`config.mk`:
```
export PLATFORM = ihp-sg13g2
export DESIGN_NAME = alu_share_ctrl
export DESIGN_NICKNAME = d
export VERILOG_FILES = /design/src/rtl/alu_share_ctrl.sv
export SDC_FILE = /design/constraint.sdc
export NUM_CORES = 1
export LEC_CHECK = 0
export ABC_CLOCK_PERIOD_IN_PS = 1800
export BUFFER_PORTS_ARGS = -buffer_cell sg13g2_buf_1
export CORE_AREA = 18 18 133 136
export DETAILED_ROUTE_END_ITERATION = 7
export DIE_AREA = 0 0 151 154
export SYNTH_ARGS = -nofsm -noshare
export SYNTH_HDL_FRONTEND = slang
export SYNTH_SLANG_ARGS = --single-unit
```
`constraint.sdc`:
```
create_clock -name clk_i -period 1.8 [get_ports clk_i]
set_input_delay 0.36 -clock clk_i [delete_from_list [all_inputs] [get_ports clk_i]]
set_output_delay 0.36 -clock clk_i [all_outputs]
set_load 0.01 [all_outputs]
```
`src/rtl/alu_share_ctrl.sv`:
```
// Shares one ALU between two requesters: accept one op, drive the ALU, capture the result after SETTLE_CYCLES.
// Response valid SETTLE_CYCLES edges after accept; a stalled response blocks both request ports until consumed.
module alu_share_ctrl #(
    parameter int unsigned SETTLE_CYCLES = 2,
    parameter bit          ROUND_ROBIN   = 1'b1
) (
    input  logic       clk_i,
    input  logic       reset_ni,

    input  logic       req0_valid_i,
    output logic       req0_ready_o,
    input  logic [7:0] req0_data1_i,
    input  logic [7:0] req0_data2_i,
    input  logic [2:0] req0_select_i,
    output logic       rsp0_valid_o,
    input  logic       rsp0_ready_i,
    output logic [7:0] rsp0_result_o,
    output logic       rsp0_zero_o,

    input  logic       req1_valid_i,
    output logic       req1_ready_o,
    input  logic [7:0] req1_data1_i,
    input  logic [7:0] req1_data2_i,
    input  logic [2:0] req1_select_i,
    output logic       rsp1_valid_o,
    input  logic       rsp1_ready_i,
    output logic [7:0] rsp1_result_o,
    output logic       rsp1_zero_o,

    output logic [7:0] alu_data1_o,
    output logic [7:0] alu_data2_o,
    output logic [2:0] alu_select_o,
    input  logic [7:0] alu_result_i,
    input  logic       alu_zero_i,

    output logic       busy_o,
    output logic       grant_o
);
    localparam int unsigned SETTLE_EFF = (SETTLE_CYCLES == 0) ? 1 : SETTLE_CYCLES;
    localparam int          CNT_W      = $clog2(SETTLE_EFF + 1);

    typedef enum logic [1:0] {IDLE, EXEC, RESP} state_e;

    state_e           state_q, state_d;
    logic [CNT_W-1:0] cnt_q, cnt_d;
    logic             last_q, last_d;
    logic             grant_q, grant_d;
    logic [7:0]       alu_d1_q, alu_d1_d;
    logic [7:0]       alu_d2_q, alu_d2_d;
    logic [2:0]       alu_sel_q, alu_sel_d;
    logic [1:0]       rsp_vld_q, rsp_vld_d;
    logic [1:0][7:0]  rsp_res_q, rsp_res_d;
    logic [1:0]       rsp_zero_q, rsp_zero_d;

    logic [1:0]       req_vld;
    logic [1:0]       rsp_rdy;
    logic [1:0][7:0]  req_d1;
    logic [1:0][7:0]  req_d2;
    logic [1:0][2:0]  req_sel;
    logic [1:0]       ready;
    logic             win;

    assign req_vld = {req1_valid_i, req0_valid_i};
    assign rsp_rdy = {rsp1_ready_i, rsp0_ready_i};
    assign req_d1  = {req1_data1_i, req0_data1_i};
    assign req_d2  = {req1_data2_i, req0_data2_i};
    assign req_sel = {req1_select_i, req0_select_i};

    // On a tie, round-robin favours the port that was not served last.
    always_comb begin
        win   = 1'b0;
        ready = 2'b00;
        unique case (req_vld)
            2'b10:   win = 1'b1;
            2'b11:   win = ROUND_ROBIN ? ~last_q : 1'b0;
            default: win = 1'b0;
        endcase
        if (state_q == IDLE && reset_ni && req_vld != 2'b00) begin
            ready[win] = 1'b1;
        end
    end

    always_comb begin
        state_d    = state_q;
        cnt_d      = cnt_q;
        last_d     = last_q;
        grant_d    = grant_q;
        alu_d1_d   = alu_d1_q;
        alu_d2_d   = alu_d2_q;
        alu_sel_d  = alu_sel_q;
        rsp_vld_d  = rsp_vld_q;
        rsp_res_d  = rsp_res_q;
        rsp_zero_d = rsp_zero_q;
        unique case (state_q)
            IDLE: begin
                if ((ready & req_vld) != 2'b00) begin
                    alu_d1_d  = req_d1[win];
                    alu_d2_d  = req_d2[win];
                    alu_sel_d = req_sel[win];
                    grant_d   = win;
                    cnt_d     = CNT_W'(SETTLE_EFF);
                    state_d   = EXEC;
                end
            end
            EXEC: begin
                cnt_d = cnt_q - CNT_W'(1);
                if (cnt_q == CNT_W'(1)) begin
                    rsp_res_d[grant_q]  = alu_result_i;
                    rsp_zero_d[grant_q] = alu_zero_i;
                    rsp_vld_d[grant_q]  = 1'b1;
                    state_d             = RESP;
                end
            end
            RESP: begin
                if (rsp_rdy[grant_q]) begin
                    rsp_vld_d[grant_q] = 1'b0;
                    last_d             = grant_q;
                    state_d            = IDLE;
                end
            end
            default: state_d = IDLE;
        endcase
    end

    always_ff @(posedge clk_i) begin
        if (!reset_ni) begin
            state_q    <= IDLE;
            cnt_q      <= '0;
            last_q     <= 1'b1;
            grant_q    <= 1'b0;
            alu_d1_q   <= '0;
            alu_d2_q   <= '0;
            alu_sel_q  <= '0;
            rsp_vld_q  <= '0;
            rsp_res_q  <= '0;
            rsp_zero_q <= '0;
        end else begin
            state_q    <= state_d;
            cnt_q      <= cnt_d;
            last_q     <= last_d;
            grant_q    <= grant_d;
            alu_d1_q   <= alu_d1_d;
            alu_d2_q   <= alu_d2_d;
            alu_sel_q  <= alu_sel_d;
            rsp_vld_q  <= rsp_vld_d;
            rsp_res_q  <= rsp_res_d;
            rsp_zero_q <= rsp_zero_d;
        end
    end

    assign req0_ready_o  = ready[0];
    assign req1_ready_o  = ready[1];
    assign rsp0_valid_o  = rsp_vld_q[0];
    assign rsp1_valid_o  = rsp_vld_q[1];
    assign rsp0_result_o = rsp_res_q[0];
    assign rsp1_result_o = rsp_res_q[1];
    assign rsp0_zero_o   = rsp_zero_q[0];
    assign rsp1_zero_o   = rsp_zero_q[1];
    assign alu_data1_o   = alu_d1_q;
    assign alu_data2_o   = alu_d2_q;
    assign alu_select_o  = alu_sel_q;
    assign busy_o        = (state_q != IDLE);
    assign grant_o       = grant_q;

endmodule

```
==> out/summary.txt, run 1 <==
Worst rel slew slack: 84.7%
Synthesized cell area: 0.00388 sq mm
Post-synth cell types: 22
Leak: 0.508 uW
CTS H-tree lvls: 3
Die extent in x: 151 um
CTS root buf: buf_4
Final Util: 38.7%
Ant diodes: 0
Crit-path max FO: 8
Synth Register Bits: 45
XOR/XNOR Fraction of Synth Area: 0%
TritonCTS Sinks: 45
Max Clock Skew: 0.00595 ns
Cts repair resizes: 0
Max VDD drop: 2910 uV
Die Ht: 154 um
DRT iter0 DRCs: 113
Final Wtd Congestion: 0.477
Post-synth top area share: 56.9%
Post-synthesis compound-gate area fraction: 18.7%
Seq/Total Area, Yosys: 56.9%
Total number of vias: 1983
Total track usage: 5.60%
Worst-margin pin slew: 0.385 ns
Pwr per Cell Area: 403 mW/mm^2
Final min period: 1.51 ns
Routed WL: 9190 um
Main combinational cell family by area after synthesis: compound AO/OA/AOI/OAI gates
Clock Latency Late Sink: 0.23 ns
Vias/cell: 5.18
CTS Buf Count: 9
Ranking of synthesized cells by area: dfrbpq_1, a21oi_1, nand2_1
Antenna violations before repair: 0
FP Rows: 30
DR WL/cell: 24.0 um
Hold_buf cts: 0
Initial Utilization: 29.8%
Crit path required time: 1.44 ns
Critical Path Source Type: flop
Share of cells above drive strength 1: 3.13%
Post-DP Area: 0.00489 sq mm
Max Freq: 664 MHz
CP Data Arrival Time: 1.15 ns
Largest net degree at the start of global routing: 9
Setup Crit Path Kind: flop to output port
Most used standard cell by instance count after synthesis: a21oi_1
# nets final: 435
Setup-failing EPs final: 0
Mux cell area share after synthesis: 4.21%
Slew Limit Fails: 0
Drt drc: 0
Pre-Repair DR Iteration Count: 4
Post-route design area: 0.00504 sq mm
First-pass GRT wire length: 14200 um
Syn avg cell area: 17.0 sq um
Port-buffer cells: 95
Die area: 0.0233 sq mm
Pins over their fanout limit: 0
Core area: 0.0130 sq mm
Worst-path clk slew: 0.05 ns
Ys flop type: dfrbpq_1
Ys Warns: 1
Synth-to-layout area growth: 30.1%
Simple-gate portion of the synthesized area: 16.3%
CP Cell Sequence: nor2_1 > and3_1 > nand2_1 > inv_1 > buf_1
Setup repair bufs after CTS: 0
Vias in the first global route: 2053
Setup TNS: 0 ns
Max stage delay on crit path: 0.26 ns
RSZ-0062 raised after global routing: false
Synth top cells by count: a21oi_1, dfrbpq_1, nand2_1, o21ai_1, buf_1
Final critical-path share of the clock period: 83.7%
Congestion Overflow GR: 0
Final Hold Fails: 0
Dpl hpwl: 7620 um
Max cap viols: 0
CTS tree: built
Run status: completed
Yosys top cell by area: dfrbpq_1
Tapcells: 0
Cell count after synthesis: 228
Critical path endpoint category: output port
Io pins: 96
Master of the slowest instance on the critical path: and3_1
Clock Tree Buf Depth: 2
Hold Path Class: primary input to flop
Antenna Violating Nets Remaining: 0
-- metal layers --
layer | part of all wire [%] | vias up | track usage [%] | wire length (um)
Metal5 | 0 | - | 0 | 0
Metal3 | 37 | 40 | 7.73 | 3410
Metal4 | 3.5 | 0 | 0.211 | 319
Metal1 | - | 1079 | - | -
Metal2 | 59 | 864 | 15.2 | 5460
-- power by group --
part	switching, uW	total [uW]	internal (uW)
clock	228	417	189
sequential	23.0	1430	1410
combinational	113	182	69.5
total	364	2030	1670
-- path summary, 6_finish.rpt --
kind | start | endpoint | slack [ns] | cells past startpoint
setup / recovery | state_q[1] | req1_ready_o | 0.29 | 5
hold / removal | req1_data1_i[6] | alu_data1_o[6] | 0.29 | 3
setup reg to reg | state_q[1] | rsp1_result_o[0] | 0.58 | 5
hold reg to reg | rsp_vld_q[1] | rsp_vld_q[1] | 0.30 | 2
-- through the flow --
stage	setup WS [ns]	total power, uW	hold WS (ns)	cells
finish	0.293	2030	0.288	383
global route	0.171	2120	0.260	383
CTS	0.278	2050	0.277	383
detailed placement	0.417	1630	0.297	371
global placement	0.474	1630	0.293	371
floorplan	0.606	1550	0.297	272
-- state kept, by name, summed over array words and instances, names as in the netlist --
signal,cells
alu_data2_o,8
rsp1_result_o,8
state_q,2
cnt_q,2
alu_data1_o,8
rsp0_result_o,8
grant_o,1
rsp_zero_q,2
rsp_vld_q,2
alu_select_o,3
last_q,1
-- critical path: cells and delay by family, from the launching register on --
kind	cells	cell delay (ns)
AND/OR/NAND/NOR	3	0.54
buffers and inverters	2	0.14
flip-flops	1	0.25
-- layout by cell type (no fill, tap or decap), types with 2 or more instances in the layout --
cell,n
nor3_1,2
tiehi,45
nor2_1,6
nand3_1,2
o21ai_1,24
buf_1,113
buf_4,9
nand2_2,2
a21oi_1,56
nand2b_1,10
and2_1,10
dfrbpq_1,45
inv_1,7
nand2_1,35
mux2_1,9
nor2b_1,3
-- final cells by class --
| cell class | instances | area [sq um] |
|---|---|---|
| Fill cell | 865 | 7970 |
| Sequential cell | 45 | 2200 |
| Multi-Input combinational cell | 164 | 1520 |
| Timing Repair Buffer | 113 | 820 |
| Tie cell | 45 | 327 |
| Clock buffer | 9 | 131 |
| Inverter | 4 | 21.8 |
| Clock inverter | 3 | 16.3 |
-- cells by family (layout without fill, tap and decap cells) --
| logic type | after synthesis | after routing |
|---|---|---|
| AO/OA/AOI/OAI | 80 | 80 |
| multiplexers | 9 | 9 |
| AND/OR/NAND/NOR | 75 | 75 |
| other | 1 | 45 |
| buffers and inverters | 18 | 129 |
| flip-flops | 45 | 45 |
No activity file was read; power rests on OpenSTA's default activity.
==> run 2, diff against run 1 <==
- ABC_AREA: not set -> 1
- ABC_CLOCK_PERIOD_IN_PS: 1800 -> 1500
- CORE_AREA: 18 18 133 136 -> 18 18 138 141
- DIE_AREA: 0 0 151 154 -> 0 0 156 159
- clock period: 1.8 -> 1.5 ns (I/O delays scaled with it)
==> run 2 against run 1 <==
  * Synthesized cell count increased by 35%
  * Global-route usage decreased by 0.091 points
  * Combinational power increased by 37%
  * Flip-flop and latch count unchanged
  * Largest power group unchanged
==> out/summary.txt, run 2 <==
Synth top cells by count: nand2_1, dfrbpq_1, nor2_1, nand3_1, a21oi_1
Die Ht: 159 um (+3.2%)
CP Launch Point: state_q[0]
Synthesized cell area: 0.00423 sq mm (+9.1%)
Seq/Total Area, Yosys: 52.1% (-4.8 points)
CP Data Arrival Time: 1.04 ns (-0.11 ns)
Tapcells: 0 (unchanged)
Yosys top cell by area: dfrbpq_1
Max Freq: 746 MHz
Final hold slack: 0.302 ns (+0.0136 ns)
Worst setup endpoint: req0_ready_o
First-pass GRT wire length: 15200 um (+7.6%)
Ys Warns: 1 (unchanged)
CTS Buf Count: 9 (unchanged)
Crit-path max FO: 7 (-1)
Setup repair bufs after CTS: 0 (unchanged)
Slew Limit Fails: 0 (unchanged)
Most frequent cells in the layout: buf_1, nand2_1, dfrbpq_1, tiehi, nor2_1
Setup-failing EPs final: 0 (unchanged)
Pwr per Cell Area: 451 mW/mm^2 (+12%)
RSZ-0062 raised after global routing: false
Largest net degree at the start of global routing: 9 (unchanged)
TritonCTS Sinks: 45 (unchanged)
R2R cell count: 8 (+3)
Worst r2r src: state_q[0]
Commonest non-fill, non-tap cell in the layout: buf_1
Core area: 0.0145 sq mm (+11%)
CTS tree: built
Cts repair resizes: 0 (unchanged)
Max Clock Skew: 0.00963 ns (+0.00368 ns)
Ys flop type: dfrbpq_1
CTS H-tree lvls: 3 (unchanged)
Critical path endpoint category: output port
Leak: 0.570 uW (+12%)
Dpl hpwl: 8290 um (+8.8%)
Ranking of synthesized cells by area: dfrbpq_1, nand2_1, nand3_1
Pre-Repair DR Iteration Count: 4 (unchanged)
Setup TNS: 0 ns (unchanged)
FF-to-FF setup slack: 0.29 ns (-0.29 ns)
Clock Tree Buf Depth: 2 (unchanged)
Hold path start: req0_data1_i[4]
Io pins: 96 (unchanged)
Hold_buf cts: 0 (unchanged)
Total track usage: 5.51% (-0.091 points)
Max cap viols: 0 (unchanged)
Run status: completed
Final Util: 37.7% (-1.1 points)
Port-buffer cells: 95 (unchanged)
Setup Crit Path Kind: flop to output port
Hold Path Class: primary input to flop
Die area: 0.0248 sq mm (+6.7%)
Clock Latency Late Sink: 0.25 ns (+0.02 ns)
Share of cells above drive strength 1: 2.78% (-0.36 points)
Worst-margin pin slew: 0.182 ns (-0.203 ns)
Antenna Violating Nets Remaining: 0 (unchanged)
Synth Register Bits: 45 (unchanged)
Antenna violations before repair: 0 (unchanged)
Final Wtd Congestion: 0.482 (+1.0%)
Syn avg cell area: 13.7 sq um (-19%)
Final min period: 1.34 ns
DR WL/cell: 21.2 um (-12%)
# nets final: 520 (+20%)
Routed WL: 9900 um (+7.7%)
Post-synth top area share: 52.1% (-4.8 points)
DRT iter0 DRCs: 86 (-24%)
Final critical-path share of the clock period: 89.3%
Worst-path clk slew: 0.05 ns (about the same)
Post-synth cell types: 15 (-32%)
Critical Path Source Type: flop
Synth-to-layout area growth: 28.8%
Worst rel slew slack: 92.7% (+8.1 points)
Ant diodes: 0 (unchanged)
Most used standard cell by instance count after synthesis: nand2_1
Initial Utilization: 29.3% (-0.54 points)
Die extent in x: 156 um (+3.3%)
Drt drc: 0 (unchanged)
Crit path required time: 1.20 ns (-0.24 ns)
Congestion Overflow GR: 0 (unchanged)
Vias in the first global route: 2319 (+13%)
Total number of vias: 2310 (+16%)
CTS root buf: buf_4
Max VDD drop: 4980 uV (+71%)
Cell count after synthesis: 308 (+35%)
Pins over their fanout limit: 0 (unchanged)
FP Rows: 32 (+6.7%)
Final Hold Fails: 0 (unchanged)
FF-to-FF End: alu_data2_o[1]
Vias/cell: 4.94 (-4.7%)
Power after layout: 2460 uW (+21%)
## run 2: cell count changes in the layout (fill, tap and decap cells not counted), sizes merged, moves of 10 or more
cell / change
inv: +16
nor2: +39
o21ai: -24
nand2: +71
and2: -10
nand3: +39
a21oi: -32
## run 2: how the worst min path moves through the flow
stage | to | slack, ns | cells after the start
global route | alu_data1_o[4] | 0.30 | 5
detailed placement | alu_data2_o[7] | 0.30 | 2
CTS | alu_data1_o[4] | 0.29 | 5
floorplan | cnt_q[1] | 0.27 | 2
global placement | alu_data2_o[1] | 0.29 | 2
finish | alu_data1_o[4] | 0.30 | 5
## run 2: logic make-up after synthesis
group                  after synthesis  share of synthesized area [%]
other                                1                          0.172
buffers and inverters               37                           5.66
and+or+nand+nor                    201                           36.9
DFF                                 45                           52.1
AOI/OAI and AO/OA                   24                           5.15
## run 2: per-layer routing
layer   wire, um  share of wire (%)  GRT usage, %  vias to the layer above
Metal5         0                  0             0                        -
Metal2      5810                 59          15.3                      985
Metal3      3890                 39          7.55                       48
Metal4       200                2.0             0                        0
Metal1         -                  -             -                     1277
## run 2: per-stage QoR
step                      instance area (sq um)  std cells  setup WS (ns)
after floorplan                            4550        352          0.415
after global placement                     5300        456          0.227
after detailed placement                   5300        456          0.169
after CTS                                  5450        468          0.125
after global routing                       5450        468         0.0382
final                                      5450        468          0.160
## run 2: worst max-delay path: stages (launching register included)
cell and delay [ns]:
dfrbpq_1 0.21, nor2_1 0.09, inv_1 0.08, nor2_1 0.09, inv_1 0.12, nor2b_1 0.10
buf_1 0.12
## run 2: layout make-up
class                   instances  area [sq um]
fillers                       978          9010
flip-flops and latches         45          2200
multi-input cells             225          1780
repair buffers                121           878
tie cells                      45           327
clock buffers                   9           131
inverters                      20           114
clock inverters                 3          16.3
## run 2: report_power, final
group          total, uW  internal, uW  switching, uW
sequential          1700          1680           20.3
combinational        249          92.3            157
clock                507           227            280
==> run 3, diff against run 2 <==
- CELL_PAD_IN_SITES_DETAIL_PLACEMENT: not set -> 1
- CELL_PAD_IN_SITES_GLOBAL_PLACEMENT: not set -> 1
- PLACE_DENSITY_LB_ADDON: not set -> 0.1
==> run 3 against run 2 <==
  * Non-clock buffer count is 2 lower
  * Clock skew is 0.0051 ns lower
  * Via count is 4.5% lower
  * Clock power is 1% lower
  * Design area is 0.20% lower
  * Register-to-register slack better by 0.09 ns
  * Cell count is 0.43% lower
  * Critical endpoint unchanged
  * Largest power group unchanged
==> out/summary.txt, run 3 (synthesized netlist as in run 2, its figures left out) <==
Multi-input logic area: 0.00178 sq mm (+0.20%)
DR WL/cell: 21.6 um (+2.2%)
CTS Buf Count: 9 (unchanged)
Routed WL: 10100 um (+1.7%)
Clock Tree Buf Depth: 2 (unchanged)
Max Clock Skew: 0.00448 ns (-0.00515 ns)
Leak: 0.530 uW (-7.1%)
Comb power frac: 10.1% (about the same)
Die Ht: 159 um (unchanged)
TritonCTS Sinks: 45 (unchanged)
Critical path's top delay family: buffers and inverters
Vias/cell: 4.73 (-4.1%)
Max Freq: 747 MHz (+0.15%)
Max VDD drop: 4350 uV (-13%)
Critical Path Source Type: flop
Final hold slack: 0.301 ns (-0.000388 ns)
# nets final: 518 (-0.38%)
CP Data Arrival Time: 1.04 ns (about the same)
Largest net degree at the start of global routing: 9 (unchanged)
Worst Hold Depth: 2 (-3)
CTS H-tree lvls: 3 (unchanged)
Crit-path max FO: 7 (unchanged)
Fill count: 1127 (+15%)
Vias in the first global route: 2508 (+8.2%)
Sw Share: 18.3% (-0.26 points)
Critical path endpoint category: output port
Setup Crit Path Kind: flop to output port
RSZ-0062 raised after global routing: false
Hold EP: cnt_q[1]
Pins over their fanout limit: 0 (unchanged)
Core area: 0.0145 sq mm (unchanged)
Master of the slowest instance on the critical path: dfrbpq_1
Crit path required time: 1.20 ns (about the same)
CP bufs+invs: 3 (unchanged)
Run status: completed
Setup ws final: 0.162 ns (+0.00199 ns)
Final critical-path share of the clock period: 89.2% (-0.13 points)
Initial Utilization: 29.3% (unchanged)
Commonest non-fill, non-tap cell in the layout: buf_1
Setup-failing EPs final: 0 (unchanged)
Tapcells: 0 (unchanged)
Worst-margin pin slew: 0.178 ns (-0.00359 ns)
Total number of vias: 2205 (-4.5%)
Final Hold Fails: 0 (unchanged)
CTS tree: built
Post-Layout Cell Count: 466 (-0.43%)
Io pins: 96 (unchanged)
DRT iter0 DRCs: 63 (-27%)
Final min period: 1.34 ns (-0.00199 ns)
Storage cell area: 0.00220 sq mm (unchanged)
Worst-path clk slew: 0.05 ns (about the same)
FP Rows: 32 (unchanged)
Cts repair resizes: 0 (unchanged)
Antenna violations before repair: 0 (unchanged)
Dpl hpwl: 8450 um (+1.9%)
FF-to-FF End: alu_data1_o[2]
Sw power: 449 uW (-1.7%)
Seq pwr share: 69.4% (+0.2 points)
Drt drc: 0 (unchanged)
Share of cells above drive strength 1: 3.00% (+0.23 points)
Synth-to-layout area growth: 28.6%
CP Launch Point: state_q[0]
Max stage delay on crit path: 0.21 ns (about the same)
Clock Latency Late Sink: 0.23 ns (-0.02 ns)
Ant diodes: 0 (unchanged)
Final Wtd Congestion: 0.490 (+1.6%)
Max cap viols: 0 (unchanged)
Hold path start: cnt_q[1]
Clk pwr share: 20.5% (about the same)
Worst r2r src: state_q[0]
Hold_buf cts: 0 (unchanged)
Port-buffer cells: 95 (unchanged)
Pwr per Cell Area: 450 mW/mm^2 (-0.15%)
CP Cell Sequence: nor2_1 > inv_1 > nor2_1 > inv_1 > nor2b_1 > buf_1
Congestion Overflow GR: 0 (unchanged)
Pre-CTS setup slack: 0.153 ns (-0.0159 ns)
Hold Path Class: flop to flop
R2R cell count: 7 (-1)
Pint: 2000 uW (about the same)
FF-to-FF setup slack: 0.38 ns (+0.09 ns)
Die extent in x: 156 um (unchanged)
Total track usage: 5.77% (+0.26 points)
DP Cell Count: 454 (-0.44%)
Die area: 0.0248 sq mm (unchanged)
Most frequent cells in the layout: buf_1, nand2_1, dfrbpq_1, tiehi, nor2_1
Antenna Violating Nets Remaining: 0 (unchanged)
First-pass GRT wire length: 16100 um (+5.7%)
Setup TNS: 0 ns (unchanged)
Worst rel slew slack: 92.9% (+0.14 points)
CTS root buf: buf_4
Slew Limit Fails: 0 (unchanged)
Setup repair bufs after CTS: 0 (unchanged)
Final Util: 37.6% (-0.075 points)
Pre-Repair DR Iteration Count: 4 (unchanged)
==> run 3: how the worst max path moves through the flow <==
stage | slack [ns] | endpoint | cells after the start
4_1_cts | 0.12 | req0_ready_o | 6
2_1_floorplan | 0.41 | req1_ready_o | 7
5_1_grt | 0.01 | req1_ready_o | 6
6_report | 0.16 | req0_ready_o | 6
3_3_place_gp | 0.19 | alu_data1_o[3] | 8
3_5_place_dp | 0.15 | alu_data1_o[3] | 9
==> run 3: power groups by stage <==
| stage | clock, uW | combinational, uW | sequential, uW |
|---|---|---|---|
| finish | 502 | 247 | 1700 |
| global placement | 0 | 251 | 1720 |
| floorplan | 0 | 139 | 1730 |
| detailed placement | 0 | 254 | 1720 |
| CTS | 531 | 255 | 1700 |
| global route | 580 | 290 | 1700 |
==> run 3: cell type report <==
class	count	area share [%]
timing repair buffer	119	15.9
clock inverter	3	0.300
inverter	20	2.10
tie	45	6.01
clock buffer	9	2.40
multi-input combinational	225	32.8
sequential	45	40.5
==> run 3: metrics by stage <==
step                cell area [sq um]  power, uW
floorplan                        4550       1860
global placement                 5290       1970
detailed placement               5290       1980
CTS                              5430       2480
global route                     5440       2570
finish                           5440       2450
==> run 3: worst min-delay path: cells and delay by family (launching register included) <==
kind	cells	cell delay [ns]
AO/OA/AOI/OAI	1	0.05
flip-flops	1	0.19
AND/OR/NAND/NOR	1	0.04
==> run 3: metal layers <==
| layer | wire, um | vias up | part of all wire, % | track usage (%) |
|---|---|---|---|---|
| Metal2 | 5520 | 924 | 55 | 14.2 |
| Metal3 | 4540 | 4 | 45 | 9.37 |
| Metal5 | 0 | - | 0 | 0 |
| Metal4 | 11 | 0 | 0.11 | 0 |
| Metal1 | - | 1277 | - | - |
